File: src/rtl/truth_table_sequencer_if.sv
// Handshake and result bus between the truth-table sequencer and its consumer.
// The master side issues start/row_ready; the sequencer (slave) returns rows and tables.
interface truth_table_sequencer_if;
  logic       start;
  logic       row_ready;
  logic       busy;
  logic       row_valid;
  logic       row_x;
  logic       row_y;
  logic       row_fa;
  logic       row_fb;
  logic [3:0] table_a;
  logic [3:0] table_b;
  logic       done;

  modport master (
    output start, row_ready,
    input  busy, row_valid, row_x, row_y, row_fa, row_fb, table_a, table_b, done
  );

  modport slave (
    input  start, row_ready,
    output busy, row_valid, row_x, row_y, row_fa, row_fb, table_a, table_b, done
  );
endinterface

File: src/rtl/truth_table_sequencer.sv
// Sweeps all four {x,y} vectors through two gate functions, holding each vector
// STEP_DELAY cycles before sampling, and hands each row out over a valid/ready handshake.
module truth_table_sequencer_fa (
  input  logic i_x,
  input  logic i_y,
  output logic o_f
);
  assign o_f = ~i_x & i_y;
endmodule

module truth_table_sequencer_fb (
  input  logic i_x,
  input  logic i_y,
  output logic o_f
);
  assign o_f = ~i_x | ~i_y;
endmodule

module truth_table_sequencer #(
  parameter int STEP_DELAY = 1
) (
  input  logic                   clk,
  input  logic                   rst_n,
  truth_table_sequencer_if.slave bus
);

  typedef enum logic [1:0] {
    IDLE   = 2'd0,
    SETTLE = 2'd1,
    HOLD   = 2'd2,
    DONE   = 2'd3
  } state_t;

  localparam logic [3:0] LP_LAST_CNT = 4'(STEP_DELAY - 1);

  state_t     r_state;
  logic [1:0] r_idx;
  logic [3:0] r_cnt;
  logic       r_busy;
  logic       r_row_valid;
  logic       r_row_fa;
  logic       r_row_fb;
  logic [3:0] r_table_a;
  logic [3:0] r_table_b;
  logic       r_done;

  logic w_x;
  logic w_y;
  logic w_fa;
  logic w_fb;

  // The gates see the registered vector index directly, so x/y only move on a clock edge.
  assign w_x = r_idx[1];
  assign w_y = r_idx[0];

  truth_table_sequencer_fa u_fa (.i_x(w_x), .i_y(w_y), .o_f(w_fa));
  truth_table_sequencer_fb u_fb (.i_x(w_x), .i_y(w_y), .o_f(w_fb));

  always_ff @(posedge clk or negedge rst_n) begin
    if (!rst_n) begin
      r_state     <= IDLE;
      r_idx       <= 2'd0;
      r_cnt       <= 4'd0;
      r_busy      <= 1'b0;
      r_row_valid <= 1'b0;
      r_row_fa    <= 1'b0;
      r_row_fb    <= 1'b0;
      r_table_a   <= 4'd0;
      r_table_b   <= 4'd0;
      r_done      <= 1'b0;
    end else begin
      r_done <= 1'b0;
      case (r_state)
        IDLE: begin
          if (bus.start) begin
            r_state   <= SETTLE;
            r_idx     <= 2'd0;
            r_cnt     <= 4'd0;
            r_table_a <= 4'd0;
            r_table_b <= 4'd0;
            r_busy    <= 1'b1;
          end
        end
        SETTLE: begin
          if (r_cnt == LP_LAST_CNT) begin
            r_row_fa         <= w_fa;
            r_row_fb         <= w_fb;
            r_table_a[r_idx] <= w_fa;
            r_table_b[r_idx] <= w_fb;
            r_row_valid      <= 1'b1;
            r_state          <= HOLD;
          end else begin
            r_cnt <= r_cnt + 4'd1;
          end
        end
        HOLD: begin
          if (bus.row_ready) begin
            r_row_valid <= 1'b0;
            // Index stops at 3 on the last row; it is only re-zeroed by the next start.
            if (r_idx != 2'd3) begin
              r_idx   <= r_idx + 2'd1;
              r_cnt   <= 4'd0;
              r_state <= SETTLE;
            end else begin
              r_done  <= 1'b1;
              r_state <= DONE;
            end
          end
        end
        DONE: begin
          r_busy  <= 1'b0;
          r_state <= IDLE;
        end
        default: r_state <= IDLE;
      endcase
    end
  end

  assign bus.busy      = r_busy;
  assign bus.row_valid = r_row_valid;
  assign bus.row_x     = w_x;
  assign bus.row_y     = w_y;
  assign bus.row_fa    = r_row_fa;
  assign bus.row_fb    = r_row_fb;
  assign bus.table_a   = r_table_a;
  assign bus.table_b   = r_table_b;
  assign bus.done      = r_done;

endmodule

File: src/flat_wrapper.sv
// flat-port wrapper written by rule: the top's interface ports become plain ports
module truth_table_sequencer_flat 
#(
  parameter int STEP_DELAY = 1
)
  (clk, rst_n, bus_start, bus_row_ready, bus_busy, bus_row_valid, bus_row_x, bus_row_y, bus_row_fa, bus_row_fb, bus_table_a, bus_table_b, bus_done);
  truth_table_sequencer_if bus_i ();
  input  logic clk;
  input  logic rst_n;
  input wire logic [$bits(bus_i.start)-1:0] bus_start;
  input wire logic [$bits(bus_i.row_ready)-1:0] bus_row_ready;
  output wire logic [$bits(bus_i.busy)-1:0] bus_busy;
  output wire logic [$bits(bus_i.row_valid)-1:0] bus_row_valid;
  output wire logic [$bits(bus_i.row_x)-1:0] bus_row_x;
  output wire logic [$bits(bus_i.row_y)-1:0] bus_row_y;
  output wire logic [$bits(bus_i.row_fa)-1:0] bus_row_fa;
  output wire logic [$bits(bus_i.row_fb)-1:0] bus_row_fb;
  output wire logic [$bits(bus_i.table_a)-1:0] bus_table_a;
  output wire logic [$bits(bus_i.table_b)-1:0] bus_table_b;
  output wire logic [$bits(bus_i.done)-1:0] bus_done;
  assign bus_i.start = bus_start;
  assign bus_i.row_ready = bus_row_ready;
  assign bus_busy = bus_i.busy;
  assign bus_row_valid = bus_i.row_valid;
  assign bus_row_x = bus_i.row_x;
  assign bus_row_y = bus_i.row_y;
  assign bus_row_fa = bus_i.row_fa;
  assign bus_row_fb = bus_i.row_fb;
  assign bus_table_a = bus_i.table_a;
  assign bus_table_b = bus_i.table_b;
  assign bus_done = bus_i.done;
  truth_table_sequencer #(.STEP_DELAY(STEP_DELAY)) u_core (.clk(clk), .rst_n(rst_n), .bus(bus_i));
endmodule
File: config.mk
export PLATFORM = asap7
export DESIGN_NAME = truth_table_sequencer_flat
export DESIGN_NICKNAME = d
export VERILOG_FILES = /design/src/rtl/truth_table_sequencer_if.sv /design/src/rtl/truth_table_sequencer.sv /design/src/flat_wrapper.sv
export SDC_FILE = /design/constraint.sdc
export NUM_CORES = 1
export LEC_CHECK = 0
export BUFFER_PORTS_ARGS = -buffer_cell BUFx2_ASAP7_75t_R
export CORE_UTILIZATION = 45
export CORNER = TC
export DETAILED_ROUTE_END_ITERATION = 12
export PLACE_DENSITY = 0.68
export SYNTH_ARGS = -nofsm -noshare
export SYNTH_HDL_FRONTEND = slang
export SYNTH_SLANG_ARGS = --single-unit
export TNS_END_PERCENT = 10
File: constraint.sdc
# times in ps, capacitances in fF
create_clock -name clk -period 290 [get_ports clk]
set_input_delay 43.5 -clock clk [delete_from_list [all_inputs] [get_ports clk]]
set_output_delay 43.5 -clock clk [all_outputs]
set_load 0.5 [all_outputs]
==> flow_summary.json, run 1 <==
{
  "fillCellCount": 158,
  "fmax_mhz": 4410,
  "critPathLaunchType": "flop",
  "wl_per_cell_um": 1.35,
  "hp-class": "in2async",
  "clkLatencyLatePin_ps": 43,
  "ys_seq_elements": 16,
  "swShare_pct": 42.5,
  "setup_viol_count_final": 0,
  "syn_inst": 91,
  "cp-end-kind": "flop",
  "clk_pin_slew_ps": 28,
  "finalHoldViolCount": 0,
  "gr-usage-all-layers_pct": 5.55,
  "maxSlewViolCount": 0,
  "synthToLayoutAreaGrowth_pct": 20.8,
  "regToRegSetupSlack_ps": 63,
  "mostFrequentLayoutCell": "BUFx2",
  "dr.pass1.iters": 2,
  "num_rows": 19,
  "grt_pass1_vias": 856,
  "maxSlewHeadroom_pct": 78.8,
  "required_ps": 315,
  "share_seq_of_total_power_pct": 37.7,
  "grt_remaining_overflow": 0,
  "die_area_um2": 53.8,
  "antenna_left": 0,
  "rsz0062_at_grt": "no",
  "postLayoutCoreUtil_pct": 57.0,
  "fin_crit_sh_pct": 78.2,
  "clock_path_buffers": 2,
  "layout.nets": 127,
  "cts_resized": 0,
  "fp.coreArea_um2": 27.1,
  "crit_type": "reg2reg",
  "ys_warn_count": 1,
  "n_antenna_cell": 0,
  "crit_slowest_cell": "DFFASRHQNx1",
  "setup_slack_ps": 63.1,
  "max_stage_delay_ps": 83,
  "ys_seq_area_share_pct": 47.4,
  "power.share.combinational_pct": 51.5,
  "cap_violations": 0,
  "initial_core_util_pct": 47.2,
  "layout_common_cells": "BUFx2, DFFASRHQNx1, TIEHIx1",
  "cts_sinks": 16,
  "fin_cells": 159,
  "htree_levels": 1,
  "cts_made_buffers": 3,
  "pre_cts_slack_ps": 60.6,
  "crit_chain": "AND5x2 -> NAND2x2 -> OR3x1 -> AOI21x1",
  "cp.arrival_ps": 252,
  "postCtsSetupRepairBufs": 0,
  "worst_hold_slack_ps": 0.0256,
  "io_pins": 19,
  "die_h_um": 7.33,
  "report.power.total_mw": 0.277,
  "r2r_cells": 4,
  "finalClockSkew_ps": 3.83,
  "worst_pin_slew_ps": 67.8,
  "reg2reg_from": "u_core.r_cnt[2]",
  "clkPwrFrac_pct": 10.8,
  "placed_cells": 156,
  "fin_tns_setup_ps": 0,
  "r2r_end": "u_core.bus.table_a[1]",
  "via_per_inst": 5.64,
  "vias": 897,
  "status": "complete, no violations",
  "postCtsHoldBufs": 0,
  "leakage_nw": 10.0,
  "cts-root-buf": "BUFx2",
  "die_width_um": 7.33,
  "min_period_ps": 227,
  "syn_avg_cell_area_um2": 0.141,
  "switchingPower_mw": 0.117,
  "synth.distinct_cells": 23,
  "peakVddDrop_mv": 6.94,
  "port_buffers": 14,
  "drc": 0,
  "syn-cell-area_um2": 12.8,
  "final_area_um2": 15.5,
  "worstPathMaxFanout": 6,
  "cts_tree": "done",
  "hpwl_um": 178,
  "routabilityCongestion": 0.470,
  "initialDrtViolationCount": 28,
  "grt_start_max_net_pins": 17,
  "place_area_um2": 15.3,
  "wl_um": 215,
  "p_per_area_nw_per_um2": 17900,
  "p_int_mw": 0.159,
  "grt_pass1_wl_um": 369,
  "drive_above_1_share_pct": 28.9
}
worst max path at each step:
stage / startpoint / to / cells past startpoint
6_report: u_core.r_cnt[2] / u_core.bus.table_a[1] / 4
5_1_grt: u_core.r_cnt[2] / u_core.bus.table_a[1] / 4
4_1_cts: u_core.r_cnt[2] / u_core.bus.table_a[1] / 4
3_5_place_dp: u_core.r_cnt[2] / u_core.bus.table_a[1] / 4
3_3_place_gp: u_core.r_cnt[2] / u_core.bus.table_a[1] / 4
2_1_floorplan: u_core.r_cnt[2] / u_core.bus.table_a[1] / 4
layer usage:
layer	global-route usage, %	vias to the layer above	routed length (µm)
M5	2.55	0	13
M2	11.3	485	71
M6	0	0	0
M4	1.93	16	21
M1	-	336	-
M3	11.5	60	108
M7	0	-	0
flip-flops by register name, summed over array words and instances, names as in the netlist, 2 cells and up:
signal              cells
u_core.bus.table_b      2
u_core.r_cnt            4
u_core.r_idx            2
u_core.r_state          2
area by class of cell:
type	count	area (µm²)	area share, %
Multi-Input combinational cell	49	5.19	33.6
Inverter	16	0.729	4.71
Sequential cell	16	6.07	39.2
Tie cell	20	0.875	5.66
Tap cell	38	1.11	7.16
Timing Repair Buffer	17	1.28	8.29
Clock buffer	3	0.219	1.41
kinds of logic after synthesis:
logic type	count (synthesis)	synth area share, %
buf+inv	24	11.4
other cells	2	0.683
compound gates	25	21.0
flops	16	47.4
simple gates	24	19.6
Yosys cell counts:
master / count / area share, %
AOI21x1: 3 / 2.7
NAND2x2: 1 / 1.1
OR2x2: 1 / 0.68
AND2x2: 1 / 0.68
NAND2x1: 5 / 3.4
AND5x2: 1 / 2.3
INVx2: 2 / 0.91
TIEHIx1: 1 / 0.34
AND3x1: 3 / 2.1
OR3x1: 5 / 3.4
OAI21x1: 6 / 5.5
BUFx2: 6 / 3.4
BUFx6f: 2 / 2.3
NOR2x1: 1 / 0.68
OA22x2: 1 / 1.1
NOR3x1: 1 / 1.3
INVx1: 14 / 4.8
DFFASRHQNx1: 16 / 47
OR4x1: 5 / 4.0
AOI22x1: 1 / 1.1
AO21x1: 6 / 4.1
TIELOx1: 1 / 0.34
OA21x2: 8 / 6.4
power by group through the flow:
| stage | Sequential [mW] | Combinational [mW] | Clock, mW |
|---|---|---|---|
| after global routing | 0.106 | 0.151 | 0.0319 |
| after detailed placement | 0.106 | 0.143 | 0 |
| after CTS | 0.104 | 0.143 | 0.0301 |
| after floorplan | 0.101 | 0.124 | 0 |
| final | 0.104 | 0.142 | 0.0300 |
| after global placement | 0.105 | 0.142 | 0 |
critical path, delay by kind of cell (launching register included):
| family | cells | cell delay [ps] |
|---|---|---|
| flops | 1 | 83 |
| simple gates | 3 | 112 |
| compound gates | 1 | 14 |
No activity file was read; power rests on OpenSTA's default activity.
==> inputs of run 2 (changes only) <==
Clock period 290 ps to 213 ps, I/O delays scaled along.
==> run 2 against run 1 <==
Against the previous run:
- die area did not move
- cell count is 3.8% higher
- non-clock buffer count grew 5
- combinational power rose by 51%
- clock power rose by 93%
- via count shrank 2.0%
- power is 47% higher
- largest cell class unchanged
==> flow_summary.json, run 2 (synthesis results as in run 1) <==
{
  "top_register": "u_core.r_cnt",
  "cp.arrival_ps": 237,
  "gr-usage-all-layers_pct": 5.32,
  "hp-class": "in2async",
  "hpwl_um": 170,
  "n_antenna_cell": 0,
  "clkPwrFrac_pct": 14.3,
  "postLayoutCoreUtil_pct": 59.5,
  "largest_reg_flops": 4,
  "pre_cts_slack_ps": 1.13,
  "p_per_area_nw_per_um2": 25100,
  "drive_above_1_share_pct": 33.1,
  "leakage_nw": 11.2,
  "clk_pin_slew_ps": 29,
  "status": "complete, no violations",
  "layout.nets": 132,
  "wl_m2_um": 78,
  "cts-root-buf": "BUFx2",
  "fin_crit_sh_pct": 97.7,
  "grt_start_max_net_pins": 17,
  "initial_core_util_pct": 47.2,
  "required_ps": 241,
  "rsz0062_at_grt": "yes",
  "initialDrtViolationCount": 5,
  "cts_made_buffers": 3,
  "placed_cells": 160,
  "place_area_um2": 15.6,
  "routabilityCongestion": 0.474,
  "share_seq_of_total_power_pct": 33.0,
  "reg2reg_from": "u_core.r_state[1]",
  "timing.critical_path.buf_inv": 3,
  "fmax_mhz": 4800,
  "die_h_um": 7.33,
  "htree_levels": 1,
  "crit_family": "flip-flops",
  "cts_tree": "done",
  "wl_um": 208,
  "antenna_left": 0,
  "cp-end-kind": "flop",
  "postCtsSetupRepairBufs": 0,
  "dr_wl_m3_um": 97,
  "wl_per_cell_um": 1.26,
  "via_per_inst": 5.33,
  "dr.pass1.iters": 2,
  "swShare_pct": 40.2,
  "final_area_um2": 16.1,
  "cts_sinks": 16,
  "fp.coreArea_um2": 27.1,
  "switchingPower_mw": 0.163,
  "crit_type": "reg2reg",
  "maxSlewViolCount": 0,
  "synthToLayoutAreaGrowth_pct": 26.1,
  "grt_pass1_vias": 838,
  "power.share.combinational_pct": 52.7,
  "fillCellCount": 148,
  "die_width_um": 7.33,
  "crit_slowest_cell": "DFFASRHQNx1",
  "port_buffers": 14,
  "clock_path_buffers": 2,
  "max_stage_delay_ps": 71,
  "worst_pin_slew_ps": 67.5,
  "min_period_ps": 208,
  "mostFrequentLayoutCell": "BUFx2",
  "regToRegSetupSlack_ps": 5,
  "finalHoldViolCount": 0,
  "layout_common_cells": "BUFx2, DFFASRHQNx1, TIEHIx1",
  "r2r_end": "u_core.r_idx[0]",
  "setup_slack_ps": 4.82,
  "drc": 0,
  "setup_viol_count_final": 0,
  "worstPathMaxFanout": 9,
  "peakVddDrop_mv": 9.91,
  "p_int_mw": 0.243,
  "maxSlewHeadroom_pct": 78.9,
  "crit_chain": "BUFx6f -> INVx2 -> AND3x1 -> BUFx3 -> OA21x2",
  "wl_m4_um": 20,
  "fin_cells": 165,
  "r2r_cells": 5,
  "finalClockSkew_ps": 3.83,
  "num_rows": 19,
  "worst_hold_slack_ps": 3.21,
  "cap_violations": 0,
  "grt_pass1_wl_um": 351,
  "critPathLaunchType": "flop",
  "io_pins": 19,
  "vias": 879,
  "die_area_um2": 53.8,
  "clkLatencyLatePin_ps": 44,
  "grt_remaining_overflow": 0
}
-- run 2: worst max-delay path by stage --
stage / slack, ps / cells after the start / endpoint / from
after floorplan: -4 / 4 / u_core.bus.table_a[1] / u_core.r_cnt[0]
after global placement: 5 / 5 / u_core.r_cnt[3] / u_core.r_state[1]
after detailed placement: 1 / 5 / u_core.r_cnt[2] / u_core.r_state[1]
after CTS: 2 / 5 / u_core.r_idx[0] / u_core.r_state[1]
after global routing: -1 / 4 / u_core.bus.table_a[1] / u_core.r_state[1]
final: 5 / 5 / u_core.r_idx[0] / u_core.r_state[1]
-- run 2: what timing repair did --
item,in CTS,in global routing
hold endpoints to repair,16,0
hold buffers,1,0
resized for setup,0,2
endpoints found under the setup margin,0,7
-- run 2: power groups by stage --
stage,clock [mW],sequential [mW],combinational [mW]
2_1_floorplan,0,0.138,0.169
3_3_place_gp,0,0.136,0.211
3_5_place_dp,0,0.136,0.212
4_1_cts,0.0594,0.134,0.213
5_1_grt,0.0620,0.136,0.226
6_report,0.0580,0.134,0.214
-- run 2: metrics by stage --
| step | total power, mW | setup TNS, ps |
|---|---|---|
| after floorplan | 0.307 | -5.50 |
| after global placement | 0.346 | 0 |
| after detailed placement | 0.349 | 0 |
| after CTS | 0.406 | 0 |
| after global routing | 0.424 | -1.23 |
| final | 0.406 | 0 |
-- run 2: layout make-up --
class                   instances  area (µm²)  area share [%]
flip-flops and latches         16        6.07            37.6
multi-input cells              49        5.19            32.2
repair buffers                 22        1.76            10.9
well taps                      38        1.11            6.87
tie cells                      20       0.875            5.42
inverters                      16       0.744            4.61
clock buffers                   4       0.394            2.44
-- run 2: per-layer routing --
| layer | up-vias | share of wire, % | track usage (%) |
|---|---|---|---|
| M1 | 347 | - | - |
| M2 | 467 | 38 | 11.1 |
| M3 | 51 | 47 | 9.92 |
| M4 | 14 | 9.6 | 2.42 |
| M5 | 0 | 5.3 | 2.96 |
| M6 | 0 | 0 | 0 |
| M7 | - | 0 | 0 |
==> inputs of run 3 (changes only) <==
Settings changed: CORE_ASPECT_RATIO set to 1.1, CORE_UTILIZATION 45 to 50, MAX_ROUTING_LAYER set to M5, PLACE_DENSITY 0.68 to 0.74.
==> run 3 against run 2 <==
Against the previous run:
- clock-buffer cell count stayed put
- clock power hardly changed
- combinational power is 8% higher
- non-clock buffer count is 4 higher
- sequential power hardly changed
- design area is 2.5% higher
- via count is 3.4% higher
- power is 4.4% higher
- sequential share of layout area is 0.93 points lower
- die area is 7.3% lower
- first-iteration DRC count is 80% higher
- fmax is 0.80% higher
==> flow_summary.json, run 3 (synthesis results as in run 1) <==
{
  "worst_pin_slew_ps": 66.6,
  "reg2reg_from": "u_core.r_state[1]",
  "r2r_end": "u_core.bus.table_a[1]",
  "grt_pass1_vias": 797,
  "die_area_um2": 49.9,
  "regToRegSetupSlack_ps": 6,
  "crit_slowest_cell": "DFFASRHQNx1",
  "final_area_um2": 16.5,
  "wl_um": 211,
  "clkPwrFrac_pct": 13.7,
  "setup_slack_ps": 6.48,
  "wl_per_cell_um": 1.25,
  "min_period_ps": 207,
  "gr-usage-all-layers_pct": 7.58,
  "finalHoldViolCount": 0,
  "clock_path_buffers": 2,
  "rsz0062_at_grt": "yes",
  "worst_hold_slack_ps": 3.40,
  "swShare_pct": 39.6,
  "power.share.combinational_pct": 54.7,
  "via_per_inst": 5.38,
  "place_area_um2": 15.7,
  "hpwl_um": 169,
  "pre_cts_slack_ps": 0.456,
  "placed_cells": 161,
  "max_stage_delay_ps": 69,
  "cts_sinks": 16,
  "htree_levels": 1,
  "clkLatencyLatePin_ps": 44,
  "hp-class": "in2async",
  "switchingPower_mw": 0.168,
  "layout_common_cells": "BUFx2, DFFASRHQNx1, TIEHIx1",
  "routabilityCongestion": 0.533,
  "drc": 0,
  "mostFrequentLayoutCell": "BUFx2",
  "fmax_mhz": 4840,
  "synthToLayoutAreaGrowth_pct": 29.3,
  "top_register": "u_core.r_cnt",
  "status": "complete, no violations",
  "crit_cells": 4,
  "grt_pass1_wl_um": 347,
  "vias": 909,
  "setup_viol_count_final": 0,
  "finalClockSkew_ps": 3.77,
  "dr.pass1.iters": 2,
  "cp.arrival_ps": 233,
  "clk_pin_slew_ps": 28,
  "multi_input_area_um2": 5.19,
  "peakVddDrop_mv": 8.21,
  "grt_remaining_overflow": 0,
  "crit_end": "u_core.bus.table_a[1]",
  "fin_crit_sh_pct": 97.0,
  "layout.nets": 136,
  "worstPathMaxFanout": 6,
  "grt_start_max_net_pins": 17,
  "fp.coreArea_um2": 24.4,
  "n_antenna_cell": 0,
  "r2r_cells": 4,
  "cts_tree": "done",
  "num_rows": 19,
  "critPathLaunchType": "flop",
  "drive_above_1_share_pct": 35.1,
  "p_int_mw": 0.256,
  "cp-startpoint": "u_core.r_state[1]",
  "cp-end-kind": "flop",
  "p_per_area_nw_per_um2": 25600,
  "cts-root-buf": "BUFx2",
  "initial_core_util_pct": 52.5,
  "cap_violations": 0,
  "port_buffers": 14,
  "fin_cells": 169,
  "maxSlewViolCount": 0,
  "die_width_um": 6.82,
  "required_ps": 239,
  "die_h_um": 7.31,
  "leakage_nw": 11.8,
  "crit_type": "reg2reg",
  "io_pins": 19,
  "maxSlewHeadroom_pct": 79.2,
  "crit_chain": "AND5x2 -> NAND2x2 -> OR3x1 -> AOI21x1",
  "initialDrtViolationCount": 9,
  "antenna_left": 0,
  "ff_latch_area_um2": 6.07,
  "largest_reg_flops": 4,
  "share_seq_of_total_power_pct": 31.7,
  "crit_family": "simple AND/OR/NAND/NOR gates",
  "fillCellCount": 127,
  "cts_made_buffers": 3,
  "timing.critical_path.buf_inv": 0
}
-- run 3: cell count changes in the layout (fill, tap and decap cells not counted), sizes merged --
| cell | previous run | this run |
|---|---|---|
| BUF | 26 | 30 |
-- run 3: metal layers --
| metal | GRT usage, % | share of wire [%] | vias to the layer above | routed length, µm |
|---|---|---|---|---|
| M7 | - | 0 | - | 0 |
| M6 | - | 0 | 0 | 0 |
| M5 | 3.73 | 6.6 | 0 | 14 |
| M4 | 2.24 | 7.1 | 18 | 15 |
| M3 | 10.2 | 48 | 49 | 101 |
| M2 | 12.8 | 37 | 487 | 79 |
| M1 | - | - | 355 | - |
-- run 3: cell type report --
type	count	area share, %
clock buffers	4	2.38
inverters	16	4.49
multi-input cells	49	31.4
flip-flops and latches	16	36.7
well taps	38	6.70
tie cells	20	5.29
repair buffers	26	13.1
-- run 3: metrics by stage --
stage	setup TNS, ps	utilization [%]	power (mW)
after floorplan	-5.50	-	0.307
after global placement	0	64.4	0.350
after detailed placement	0	64.4	0.353
after CTS	0	66.3	0.410
after global routing	-1.38	67.9	0.440
final	0	67.9	0.424
-- run 3: power groups by stage --
stage	clock network [mW]	logic, mW	registers, mW
6_report	0.0578	0.232	0.134
5_1_grt	0.0608	0.243	0.136
4_1_cts	0.0587	0.217	0.134
3_5_place_dp	0	0.216	0.136
3_3_place_gp	0	0.215	0.136
2_1_floorplan	0	0.169	0.138
-- run 3: worst min-delay path by stage --
stage               start                    end  slack [ps]  depth (start not counted)
floorplan           rst_n        u_core.bus.busy          11                          0
global placement    rst_n  u_core.bus.table_b[2]          42                          1
detailed placement  rst_n  u_core.bus.table_b[2]          42                          1
CTS                 rst_n      u_core.r_state[1]           4                          2
global route        rst_n      u_core.r_state[1]           5                          2
finish              rst_n  u_core.bus.table_b[2]           3                          2
-- run 3: what timing repair did --
| item | 4_1_cts | 5_1_grt |
|---|---|---|
| endpoints found under the setup margin | 0 | 8 |
| gates resized for setup | 0 | 2 |
| setup buffers | 0 | 3 |
| hold buffers | 1 | 0 |
| endpoints found under the hold margin | 16 | 0 |
-- run 3: worst register-to-register path: stages (launching register included) --
cell	delay (ps)
DFFASRHQNx1	69
AND5x2	52
NAND2x2	16
OR3x1	38
AOI21x1	14
